$ cat config.mk
export PLATFORM = ihp-sg13g2
export DESIGN_NAME = countdown_sequencer
export DESIGN_NICKNAME = d
export VERILOG_FILES = /design/src/rtl/countdown_sequencer.sv
export SDC_FILE = /design/constraint.sdc
export NUM_CORES = 1
export LEC_CHECK = 0
export ABC_CLOCK_PERIOD_IN_PS = 1900
export BUFFER_PORTS_ARGS = -buffer_cell sg13g2_buf_4
export CAP_MARGIN = 20
export CORE_MARGIN = 20
export CORE_UTILIZATION = 45
export DETAILED_ROUTE_END_ITERATION = 6
export GPL_TIMING_DRIVEN = 1
export PLACE_DENSITY_LB_ADDON = 0.2
export SLEW_MARGIN = 10
export SYNTH_ARGS = -nofsm -noshare
export SYNTH_HDL_FRONTEND = slang
export SYNTH_SLANG_ARGS = --single-unit
$ cat constraint.sdc
create_clock -name clock -period 1.9 [get_ports clock]
set_clock_uncertainty 0.15 [all_clocks]
set_input_delay 0.475 -clock clock [delete_from_list [all_inputs] [get_ports clock]]
set_output_delay 0.475 -clock clock [all_outputs]
set_load 0.1 [all_outputs]
$ cat src/rtl/countdown_sequencer.sv
// countdown_sequencer: drives load/decrement of a two-digit ASCII down-counter with pause, abort and expiry
module countdown_sequencer #(
    parameter int TICK_DIV = 4,
    parameter int TICK_W   = 32
) (
    input  logic        clock,
    input  logic        reset,
    input  logic [15:0] value,
    input  logic        start,
    input  logic        pause,
    input  logic        abort,
    input  logic [15:0] cnt_in,
    output logic        cnt_load,
    output logic [15:0] cnt_value,
    output logic        cnt_dec,
    output logic        busy,
    output logic        expired,
    output logic        alarm,
    output logic        error,
    output logic [2:0]  state
);
    typedef enum logic [2:0] {
        IDLE    = 3'd0,
        LOAD    = 3'd1,
        RUN     = 3'd2,
        PAUSED  = 3'd3,
        EXPIRED = 3'd4
    } state_t;

    localparam logic [15:0]       UN   = 16'h554E;
    localparam logic [TICK_W-1:0] LAST = TICK_W'(TICK_DIV - 1);

    state_t              state_q, state_d;
    logic [TICK_W-1:0]   presc_q, presc_d;
    logic [15:0]         cnt_value_q, cnt_value_d;
    logic                cnt_load_q, cnt_load_d;
    logic                cnt_dec_q, cnt_dec_d;
    logic                expired_q, expired_d;
    logic                error_q, error_d;
    logic                value_ok;
    logic                is_un;

    assign value_ok = value[15:8] >= 8'h30 && value[15:8] <= 8'h39 &&
                      value[7:0]  >= 8'h30 && value[7:0]  <= 8'h39 &&
                      value != 16'h3030;
    assign is_un    = cnt_in == UN;

    // next-state, prescaler and registered-output computation
    always_comb begin
        state_d     = state_q;
        presc_d     = presc_q;
        cnt_value_d = cnt_value_q;
        error_d     = error_q;
        cnt_dec_d   = 1'b0;
        case (state_q)
            IDLE: begin
                if (!abort && start) begin
                    error_d     = !value_ok;
                    cnt_value_d = value_ok ? value : cnt_value_q;
                    state_d     = value_ok ? LOAD : IDLE;
                end
            end
            LOAD: begin
                presc_d = '0;
                state_d = abort ? IDLE : RUN;
            end
            RUN: begin
                if (abort) begin
                    state_d = IDLE;
                    presc_d = '0;
                end else if (is_un) begin
                    state_d = EXPIRED;
                end else if (pause) begin
                    state_d = PAUSED;
                end else begin
                    cnt_dec_d = presc_q == LAST;
                    presc_d   = (presc_q == LAST) ? '0 : presc_q + TICK_W'(1);
                end
            end
            PAUSED: begin
                if (abort) begin
                    state_d = IDLE;
                    presc_d = '0;
                end else if (!pause) begin
                    state_d = RUN;
                end
            end
            EXPIRED: begin
                if (abort) begin
                    state_d = IDLE;
                    presc_d = '0;
                end else if (start) begin
                    error_d     = !value_ok;
                    cnt_value_d = value_ok ? value : cnt_value_q;
                    state_d     = value_ok ? LOAD : EXPIRED;
                end
            end
            default: begin
                state_d = IDLE;
                presc_d = '0;
            end
        endcase
        cnt_load_d = state_d == LOAD;
        expired_d  = state_d == EXPIRED && state_q != EXPIRED;
    end

    // state and output registers; reset abandons any countdown without touching the counter
    always_ff @(posedge clock or negedge reset) begin
        if (!reset) begin
            state_q     <= IDLE;
            presc_q     <= '0;
            cnt_value_q <= 16'h3030;
            cnt_load_q  <= 1'b0;
            cnt_dec_q   <= 1'b0;
            expired_q   <= 1'b0;
            error_q     <= 1'b0;
        end else begin
            state_q     <= state_d;
            presc_q     <= presc_d;
            cnt_value_q <= cnt_value_d;
            cnt_load_q  <= cnt_load_d;
            cnt_dec_q   <= cnt_dec_d;
            expired_q   <= expired_d;
            error_q     <= error_d;
        end
    end

    assign cnt_load  = cnt_load_q;
    assign cnt_value = cnt_value_q;
    assign cnt_dec   = cnt_dec_q;
    assign expired   = expired_q;
    assign error     = error_q;
    assign busy      = state_q == LOAD || state_q == RUN || state_q == PAUSED;
    assign alarm     = state_q == EXPIRED;
    assign state     = state_q;
endmodule

==> metrics, run 1 <==
initial core utilization=between 40% and 50%; Switching Fraction=14.8%; max-fanout violation count=0; CTS tree=built; drt first pass iters=4; Clock Pin Slew Worst Setup and Hold Paths=roughly 0.050 ns; Fmax achieved=605 MHz; synth-to-layout area growth=22.5%; logic gate share of total power=~5.2%; proportion of layout cells with a drive suffix above 1=21.2%; Well Taps=0; Syn Area/Cell=16.6 um^2; Post-CTS Hold Buffers=0; Die Width=around 150 um; Worst-Skew Late Latency=between 0.2 and 0.25 ns; via/cell ratio=6.34; Metal4 Usage GRT=0%; critical-path cell list=nand4_1 -> nor4_2 -> buf_1 -> nand4_1 -> or3_1 -> a21oi_1; CTS sink cnt=between 50 and 60; row count=27; Critical Path End Type=flop; cell area after placement=about 6300 um^2; synth top area cells=dfrbpq_1 (51%), a21oi_1 (5.0%), o21ai_1 (5.0%); CTS buffer count=9; Max FO, Critical Path=8; setup TNS=0 ns; Yosys top cell by area=dfrbpq_1; Metal2 WL=roughly 6.3 mm; vias=~2600; max incr delay on CP=approximately 0.27 ns; Final Slew Violations=0; Clk pwr share=~20%; Worst path most repeated cell=nand4_1; Syn Nets=355; Worst Hold End=cnt_value[7]; RePlAce Congestion=roughly 0.48; Crit Reg-Reg Startpoint=presc_q[0]; Metal3 routed WL=approximately 4.3 mm; post-synth cell types=29; Port Buffers=just over 60; detailed-route DRC error count=0; GR Util Metal3=under 10%; post-CTS sizing=0; initial DRC count=approximately 160; WL per Instance=roughly 26 um; antenna violations before repair=0; P_leak=approximately 320 nW; VDD IR max=between 0.003 and 0.004 V; worst r2r path cells=6; WP data required=roughly 1.9 ns; synthesized flop and latch total=55; Most Crowded Layer GR=Metal2; CTS Buffer Depth=2; top cells by count, synth=dfrbpq_1 (55), a21oi_1 (29), o21ai_1 (29); Final HPWL DP=8.68 mm; top-count cell post-synth=dfrbpq_1; vias in the first global route=2734; GRT Total Usage=under 10%; Final Hold Vio Count=0; final period utilization=between 80% and 90%; slowest CP cell=dfrbpq_1; pin count of the biggest net entering global routing=9; hold path start=cnt_value[7]; Net Sw Power=0.310 mW; hold depth=1; setup ws final=about 0.25 ns; max_cap viols=0; sequential-to-total area share from yosys stat=between 50% and 60%; prevailing post-synth register cell=dfrbpq_1; die height=148 um; GRT Metal2 Usage=about a fifth; Post-Place Worst Slack=approximately 0.11 ns; mapped cell area=between 5000 and 6000 um^2; Hold Path Class=flop to flop; root buf cell=buf_4; DR WL Metal4=241 um; first-pass GRT wire length=17.4 mm; routed wire length=10.8 mm; Slew HR=about 90%; status=finished clean; Worst R2R Setup Slack=0.25 ns; Synth top area share=between 50% and 60%; Seq pwr share=74.6%; R2R Path End=presc_q[22]; CP Class=flop to flop; H-tree levels=3; Worst Max-Slew Pin Slew=roughly 0.28 ns; final setup fails=0; I/O pins=62; crit path DAT=around 1.6 ns; final net count=448; Die Area=22000 um^2; fin area=around 6500 um^2; Tmin final=approximately 1.7 ns; Inserted Diodes=0; Fillers=just under 600; Setup Buffers After CTS=0; synth warn=1; ANT nets after route=0; Mapped Cells=318; Power Density=~320 nW/um^2; Critical Path Source Type=flop; RSZ-0062 raised after global routing=no; Internal Power=roughly 1.8 mW; grt total ovfl=0; Core Footprint=11000 um^2
cell families (layout without fill, tap and decap cells):
kind of cell / count (synthesis) / after routing / share of synthesized area [%]
AOI/OAI and AO/OA: 68 / 68 / 12.2
xor gates and xnor gates: 2 / 2 / 0.548
buffers and inverters: 34 / 126 / 4.39
DFF: 55 / 55 / 50.9
muxes: 9 / 9 / 3.08
and+or+nand+nor: 150 / 150 / 28.9
routing by layer:
layer   up-vias  part of all wire, %
Metal4        0                  2.2
Metal1     1384                    -
Metal5        -                    0
Metal3       39                   39
Metal2     1175                   58
worst max-delay path, delay by kind of cell, from the launching register on:
kind | cells | cell delay, ns
buffers and inverters | 1 | 0.20
flip-flops | 1 | 0.27
AO/OA/AOI/OAI | 1 | 0.07
AND/OR/NAND/NOR | 4 | 0.84
flip-flops by register name (all words and copies together) (netlist names):
register,count
error,1
cnt_load,1
cnt_dec,1
cnt_value,16
presc_q,32
expired,1
state,3
worst max-delay path by stage:
stage / startpoint / endpoint / slack (ns) / cells past startpoint
2_1_floorplan: state[1] / presc_q[18] / 0.07 / 8
3_3_place_gp: abort / presc_q[14] / 0.15 / 8
3_5_place_dp: cnt_in[7] / presc_q[29] / 0.11 / 8
4_1_cts: presc_q[0] / presc_q[22] / 0.26 / 6
5_1_grt: presc_q[0] / presc_q[16] / 0.13 / 6
6_report: presc_q[0] / presc_q[22] / 0.25 / 6
stage by stage:
step	power, mW	hold WS [ns]	util (%)	std cells
floorplan	1.62	0.135	-	318
global placement	1.70	0.117	57.6	400
detailed placement	1.70	0.119	57.6	400
CTS	2.11	0.133	58.8	410
global route	2.16	0.140	58.8	410
finish	2.10	0.128	58.8	410
area by class of cell:
| class | instances | area (um^2) | area share (%) |
|---|---|---|---|
| sequential | 55 | 2690 | 41.5 |
| clock inverter | 1 | 5.44 | 0.0839 |
| timing repair buffer | 97 | 1180 | 18.2 |
| clock buffer | 9 | 131 | 2.01 |
| inverter | 19 | 103 | 1.59 |
| multi-input combinational | 229 | 2370 | 36.6 |
power groups by stage:
stage / registers (mW) / logic (mW) / clock network [mW]
final: 1.57 / 0.109 / 0.424
after global routing: 1.57 / 0.118 / 0.471
after CTS: 1.57 / 0.109 / 0.438
after detailed placement: 1.59 / 0.109 / 0
after global placement: 1.59 / 0.107 / 0
after floorplan: 1.60 / 0.0286 / 0
layout by cell type (no fill, tap or decap):
cell / count
and4_1: 4
or2_2: 1
or3_1: 20
inv_1: 20
nand2b_1: 1
buf_1: 24
a21o_1: 3
nand4_1: 21
nor4_1: 13
a21oi_1: 29
nor2_2: 2
buf_4: 72
dfrbpq_1: 55
mux2_1: 9
nor4_2: 2
and2_1: 14
nor3_1: 7
buf_2: 10
and3_1: 5
nor2_1: 15
nand3b_1: 6
nand3_1: 18
or2_1: 1
nand2_1: 14
a221oi_1: 1
a22oi_1: 6
xor2_1: 2
o21ai_1: 29
nor2b_1: 6
Note: power is estimated with default switching activity, not from simulation.
==> run 2, diff against run 1 <==
- ABC_CLOCK_PERIOD_IN_PS: 1900 -> 1780
- clock period: 1.9 -> 1.78 ns (I/O delays scaled with it)
==> run 2 against run 1 <==
  * Register-to-register slack lost 0.09 ns
  * Core utilization grew 2.1 points
  * Maximum frequency grew 1.6%
  * Via count grew 2.5%
  * Combinational power grew 9%
  * Critical path depth is the same
  * Flip-flop and latch count is the same
  * Critical path type unchanged
  * Critical endpoint is now presc_q[16]
  * Largest cell class unchanged
==> metrics, run 2 (synthesized netlist as in run 1, its figures left out) <==
most common cell after layout, fill and taps aside=buf_4 (unchanged); root buf cell=buf_4 (unchanged); Max FO, Critical Path=8 (unchanged); Crit Reg-Reg Startpoint=presc_q[3] (was presc_q[0]); Core Footprint=11000 um^2 (unchanged); final net count=455 (was 448); Most Crowded Layer GR=Metal2 (unchanged); Internal Power=1.95 mW (was 1.79 mW); CTS sink cnt=55 (unchanged); Worst Max-Slew Pin Slew=0.258 ns (was 0.277 ns); proportion of layout cells with a drive suffix above 1=21.7% (was 21.2%); Die Width=148 um (unchanged); routed wire length=11.2 mm (was 10.8 mm); Fillers=594 (was 591); ANT nets after route=0 (unchanged); status=finished clean (unchanged); vias=2663 (was 2598); Setup Buffers After CTS=0 (unchanged); H-tree levels=3 (unchanged); GRT Total Usage=7.20% (was 7.00%); Critical Path End Type=flop (unchanged); Clock Pin Slew Worst Setup and Hold Paths=0.05 ns (about the same); Seq pwr share=73.2% (was 74.6%); synth-to-layout area growth=26.8% (was 22.5%); P_leak=309 nW (was 319 nW); GRT Metal2 Usage=20.0% (was 19.2%); Port Buffers=61 (unchanged); CTS tree=built (unchanged); detailed-route DRC error count=0 (unchanged); CTS buffer count=9 (unchanged); Post-CTS Hold Buffers=0 (unchanged); Tmin final=1.63 ns (was 1.65 ns); Hold Path Class=flop to flop (unchanged); antenna violations before repair=0 (unchanged); flip-flop and latch area=2700 um^2 (was 2690 um^2); VDD IR max=0.00490 V (was 0.00336 V); Switching Fraction=14.7% (was 14.8%); Inserted Diodes=0 (unchanged); Critical Path Start=presc_q[3] (was presc_q[0]); most frequent cells in the layout=buf_4 (74), dfrbpq_1 (54), buf_1 (33) (was buf_4 (72), dfrbpq_1 (55), a21oi_1 (29), o21ai_1 (29), buf_1 (24)); Die Area=22000 um^2 (unchanged); drt first pass iters=4 (unchanged); hold path start=cnt_value[5] (was cnt_value[7]); Critical Path Source Type=flop (unchanged); Worst R2R Setup Slack=0.15 ns (was 0.25 ns); initial DRC count=125 (was 156); RePlAce Congestion=0.475 (was 0.476); logic gate share of total power=5.2% (about the same); hold depth=2 (was 1); pin count of the biggest net entering global routing=9 (unchanged); R2R Path End=presc_q[16] (was presc_q[22]); die height=148 um (unchanged); Biggest register=presc_q (unchanged); Worst-Skew Late Latency=0.24 ns (about the same); worst setup path endpoint=presc_q[16] (was presc_q[22]); Power Density=340 nW/um^2 (was 324 nW/um^2); via/cell ratio=6.30 (was 6.34); worst r2r path cells=6 (unchanged); Net Sw Power=0.336 mW (was 0.310 mW); CP Class=flop to flop (unchanged); I/O pins=62 (unchanged); multi-input combinational cell area=2370 um^2 (unchanged); Final HPWL DP=9.05 mm (was 8.68 mm); final period utilization=91.3% (was 86.9%); CTS Buffer Depth=2 (unchanged); max_cap viols=0 (unchanged); Clk pwr share=21.6% (was 20.2%); Slew HR=89.7% (was 88.9%); Well Taps=0 (unchanged); crit path DAT=1.59 ns (was 1.61 ns); WL per Instance=26.5 um (was 26.3 um); initial core utilization=48.0% (unchanged); max-fanout violation count=0 (unchanged); Metal4 Usage GRT=0% (unchanged); Final Slew Violations=0 (unchanged); first-pass GRT wire length=17.9 mm (was 17.4 mm); RSZ-0062 raised after global routing=no (unchanged); grt total ovfl=0 (unchanged); vias in the first global route=2802 (was 2734); GR Util Metal3=10.0% (was 9.99%); setup TNS=0 ns (unchanged); overall power=2.29 mW (was 2.10 mW); WP data required=1.75 ns (was 1.86 ns); max reg flops=32 (unchanged); row count=27 (unchanged); post-CTS sizing=0 (unchanged); final setup fails=0 (unchanged); Final Hold Vio Count=0 (unchanged); Fmax achieved=615 MHz (was 605 MHz)
-- run 2: changes by cell type in the layout (fill, tap and decap cells not counted) --
cell and change:
dfrbpq_2 +1, buf_4 +2, buf_2 -6, dfrbpq_1 -1, buf_8 +8, buf_1 +9
-- run 2: per-layer routing --
metal   part of all wire [%]  wire (um)
Metal5                 0.053          6
Metal4                   1.7        188
Metal3                    39       4340
Metal2                    60       6690
-- run 2: worst max-delay path, cell delays in order (launching register included) --
cell	delay (ns)
dfrbpq_1	0.23
nand4_1	0.23
nor4_2	0.25
buf_1	0.22
nand4_1	0.19
or3_1	0.16
a21oi_1	0.07
-- run 2: area by class of cell --
class / instances / share of cell area (%)
clock buffers: 15 / 2.59
multi-input cells: 229 / 35.3
clock inverters: 1 / 0.0811
repair buffers: 104 / 20.3
inverters: 19 / 1.54
flip-flops and latches: 55 / 40.2
-- run 2: worst min path at each step --
stage / to / slack, ns
6_report: cnt_value[5] / 0.13
5_1_grt: cnt_value[14] / 0.14
4_1_cts: cnt_value[14] / 0.14
3_5_place_dp: cnt_value[14] / 0.12
3_3_place_gp: cnt_value[15] / 0.12
2_1_floorplan: presc_q[30] / 0.13
-- run 2: power groups by stage --
| stage | combinational, mW | clock, mW | sequential, mW |
|---|---|---|---|
| after floorplan | 0.0306 | 0 | 1.70 |
| after global placement | 0.116 | 0 | 1.70 |
| after detailed placement | 0.119 | 0 | 1.70 |
| after CTS | 0.120 | 0.513 | 1.67 |
| after global routing | 0.128 | 0.553 | 1.67 |
| final | 0.119 | 0.495 | 1.67 |
-- run 2: stage by stage --
stage	util [%]	instance area [um^2]	hold WS, ns	instances	worst slack [ns]
after floorplan	-	5300	0.135	318	0.0401
after detailed placement	59.3	6540	0.117	407	0.0291
after global routing	60.9	6720	0.144	423	0.0502
final	60.9	6720	0.132	423	0.155
after CTS	60.9	6720	0.135	423	0.147
after global placement	59.3	6540	0.117	407	0.0826
==> run 3, diff against run 2 <==
- ABC_CLOCK_PERIOD_IN_PS: 1780 -> not set
- BUFFER_PORTS_ARGS: -buffer_cell sg13g2_buf_4 -> -buffer_cell sg13g2_buf_2
- CORE_UTILIZATION: 45 -> 38
==> run 3 against run 2 <==
  * Non-clock buffer count increased by 3
  * Critical path depth increased by 2
  * Global-route usage decreased by 1.0 points
  * Design area decreased by 5.6%
  * Clock power about the same
  * Final cell count increased by 0.71%
  * Register-to-register slack got worse by 0.03 ns
  * Core utilization decreased by 13 points
  * Flip-flop and latch count unchanged
  * Combinational power decreased by 17%
==> metrics, run 3 (synthesized netlist as in run 1, its figures left out) <==
Biggest register=presc_q (unchanged); Metal3 routed WL=4.36 mm (was 4.34 mm); final net count=458 (was 455); Inserted Diodes=0 (unchanged); Post-CTS Hold Buffers=0 (unchanged); logic gate share of total power=4.3% (was 5.2%); Final Util=47.5% (was 60.9%); Internal Power=1.93 mW (was 1.95 mW); RSZ-0062 raised after global routing=no (unchanged); Final Hold Vio Count=0 (unchanged); proportion of layout cells with a drive suffix above 1=20.9% (was 21.7%); grt total ovfl=0 (unchanged); Setup Buffers After CTS=0 (unchanged); Power Density=358 nW/um^2 (was 340 nW/um^2); Well Taps=0 (unchanged); first-pass GRT wire length=17.3 mm (was 17.9 mm); H-tree levels=3 (unchanged); max reg flops=32 (unchanged); Worst-Skew Late Latency=0.24 ns (about the same); row count=30 (was 27); max-fanout violation count=0 (unchanged); most common cell after layout, fill and taps aside=buf_2 (was buf_4); crit path DAT=1.63 ns (was 1.59 ns); Final Slew Violations=0 (unchanged); most frequent cells in the layout=buf_2 (68), dfrbpq_1 (54), buf_1 (39) (was buf_4 (74), dfrbpq_1 (54), buf_1 (33)); vias in the first global route=2795 (was 2802); RePlAce Congestion=0.453 (was 0.475); max_cap viols=0 (unchanged); Slew HR=89.7% (about the same); Switching Fraction=14.9% (was 14.7%); root buf cell=buf_4 (unchanged); Clock Pin Slew Worst Setup and Hold Paths=0.05 ns (about the same); WP data required=1.75 ns (about the same); synth-to-layout area growth=19.7% (was 26.8%); status=finished clean (unchanged); pin count of the biggest net entering global routing=9 (unchanged); CTS sink cnt=55 (unchanged); Metal2 WL=6.36 mm (was 6.69 mm); post-CTS sizing=0 (unchanged); CTS buffer count=9 (unchanged); P_leak=466 nW (was 309 nW); initial DRC count=123 (was 125); Seq pwr share=73.7% (was 73.2%); Die Width=158 um (was 148 um); WL per Instance=25.7 um (was 26.5 um); Tmin final=1.66 ns (was 1.63 ns); die height=158 um (was 148 um); Core Footprint=13300 um^2 (was 11000 um^2); setup TNS=0 ns (unchanged); Port Buffers=61 (unchanged); ANT nets after route=0 (unchanged); detailed-route DRC error count=0 (unchanged); final setup fails=0 (unchanged); Net Sw Power=0.337 mW (was 0.336 mW); highest routed layer=Metal4 (was Metal5); CP Class=flop to flop (unchanged); Worst Max-Slew Pin Slew=0.258 ns (about the same); GRT Total Usage=6.17% (was 7.20%); Hold Path Class=flop to flop (unchanged); CTS Buffer Depth=2 (unchanged); final period utilization=93.3% (was 91.3%); CTS tree=built (unchanged); initial core utilization=39.7% (was 48.0%); routed wire length=11.0 mm (was 11.2 mm); drt first pass iters=4 (unchanged); I/O pins=62 (unchanged); vias=2652 (was 2663); Critical Path End Type=flop (unchanged); VDD IR max=0.00480 V (was 0.00490 V); DR WL Metal4=231 um (was 188 um); Max FO, Critical Path=8 (unchanged); Clk pwr share=21.9% (was 21.6%); Final HPWL DP=8.80 mm (was 9.05 mm); Die Area=25000 um^2 (was 22000 um^2); via/cell ratio=6.23 (was 6.30); Fmax achieved=602 MHz (was 615 MHz); Critical Path Source Type=flop (unchanged); antenna violations before repair=0 (unchanged)
[run 3: cell types whose count changed in the layout (fill, tap and decap cells not counted)]
cell	previous run	this run
buf_4	74	10
buf_2	4	68
buf_1	33	39
buf_8	8	5
[run 3: power by group through the flow]
stage	clock, mW	combinational, mW	sequential [mW]
global placement	0	0.0977	1.70
finish	0.497	0.0986	1.67
global route	0.556	0.107	1.67
floorplan	0	0.0306	1.70
detailed placement	0	0.0990	1.70
CTS	0.510	0.0993	1.67
[run 3: final timing paths]
check,depth (start not counted),slack (ns),to,startpoint
worst min-delay path,2,0.13,cnt_value[13],cnt_value[13]
worst min register to register,2,0.13,cnt_value[13],cnt_value[13]
min in group asynchronous,1,0.29,presc_q[24],reset
max in group asynchronous,3,0.76,cnt_value[11],reset
worst max register to register,8,0.12,presc_q[11],state[0]
worst max-delay path,8,0.12,presc_q[11],state[0]
[run 3: critical path, stage by stage (launching register included)]
cell	delay [ns]
dfrbpq_1	0.26
nor2_1	0.12
a221oi_1	0.28
buf_1	0.15
buf_2	0.13
buf_1	0.11
nand3_1	0.10
or3_1	0.15
a21oi_1	0.07
[run 3: cell type report]
| cell class | count | area, um^2 |
|---|---|---|
| clock buffer | 15 | 174 |
| multi-input combinational | 229 | 2370 |
| timing repair buffer | 107 | 989 |
| sequential | 55 | 2700 |
| inverter | 19 | 103 |
| fill | 797 | 7000 |
| clock inverter | 1 | 5.44 |
[run 3: metal layers]
metal,up-vias,global-route usage [%]
Metal1,1417,-
Metal2,1186,16.7
Metal3,49,8.89
Metal4,0,0
Metal5,-,0
[run 3: metrics by stage]
step | area, um^2 | total power [mW] | hold slack (ns) | worst slack, ns | cells
floorplan | 5300 | 1.73 | 0.135 | 0.0401 | 318
global placement | 6160 | 1.79 | 0.112 | 0.0252 | 410
detailed placement | 6160 | 1.80 | 0.115 | 0.0106 | 410
CTS | 6340 | 2.28 | 0.130 | 0.143 | 426
global route | 6340 | 2.33 | 0.145 | 0.00516 | 426
finish | 6340 | 2.27 | 0.125 | 0.120 | 426
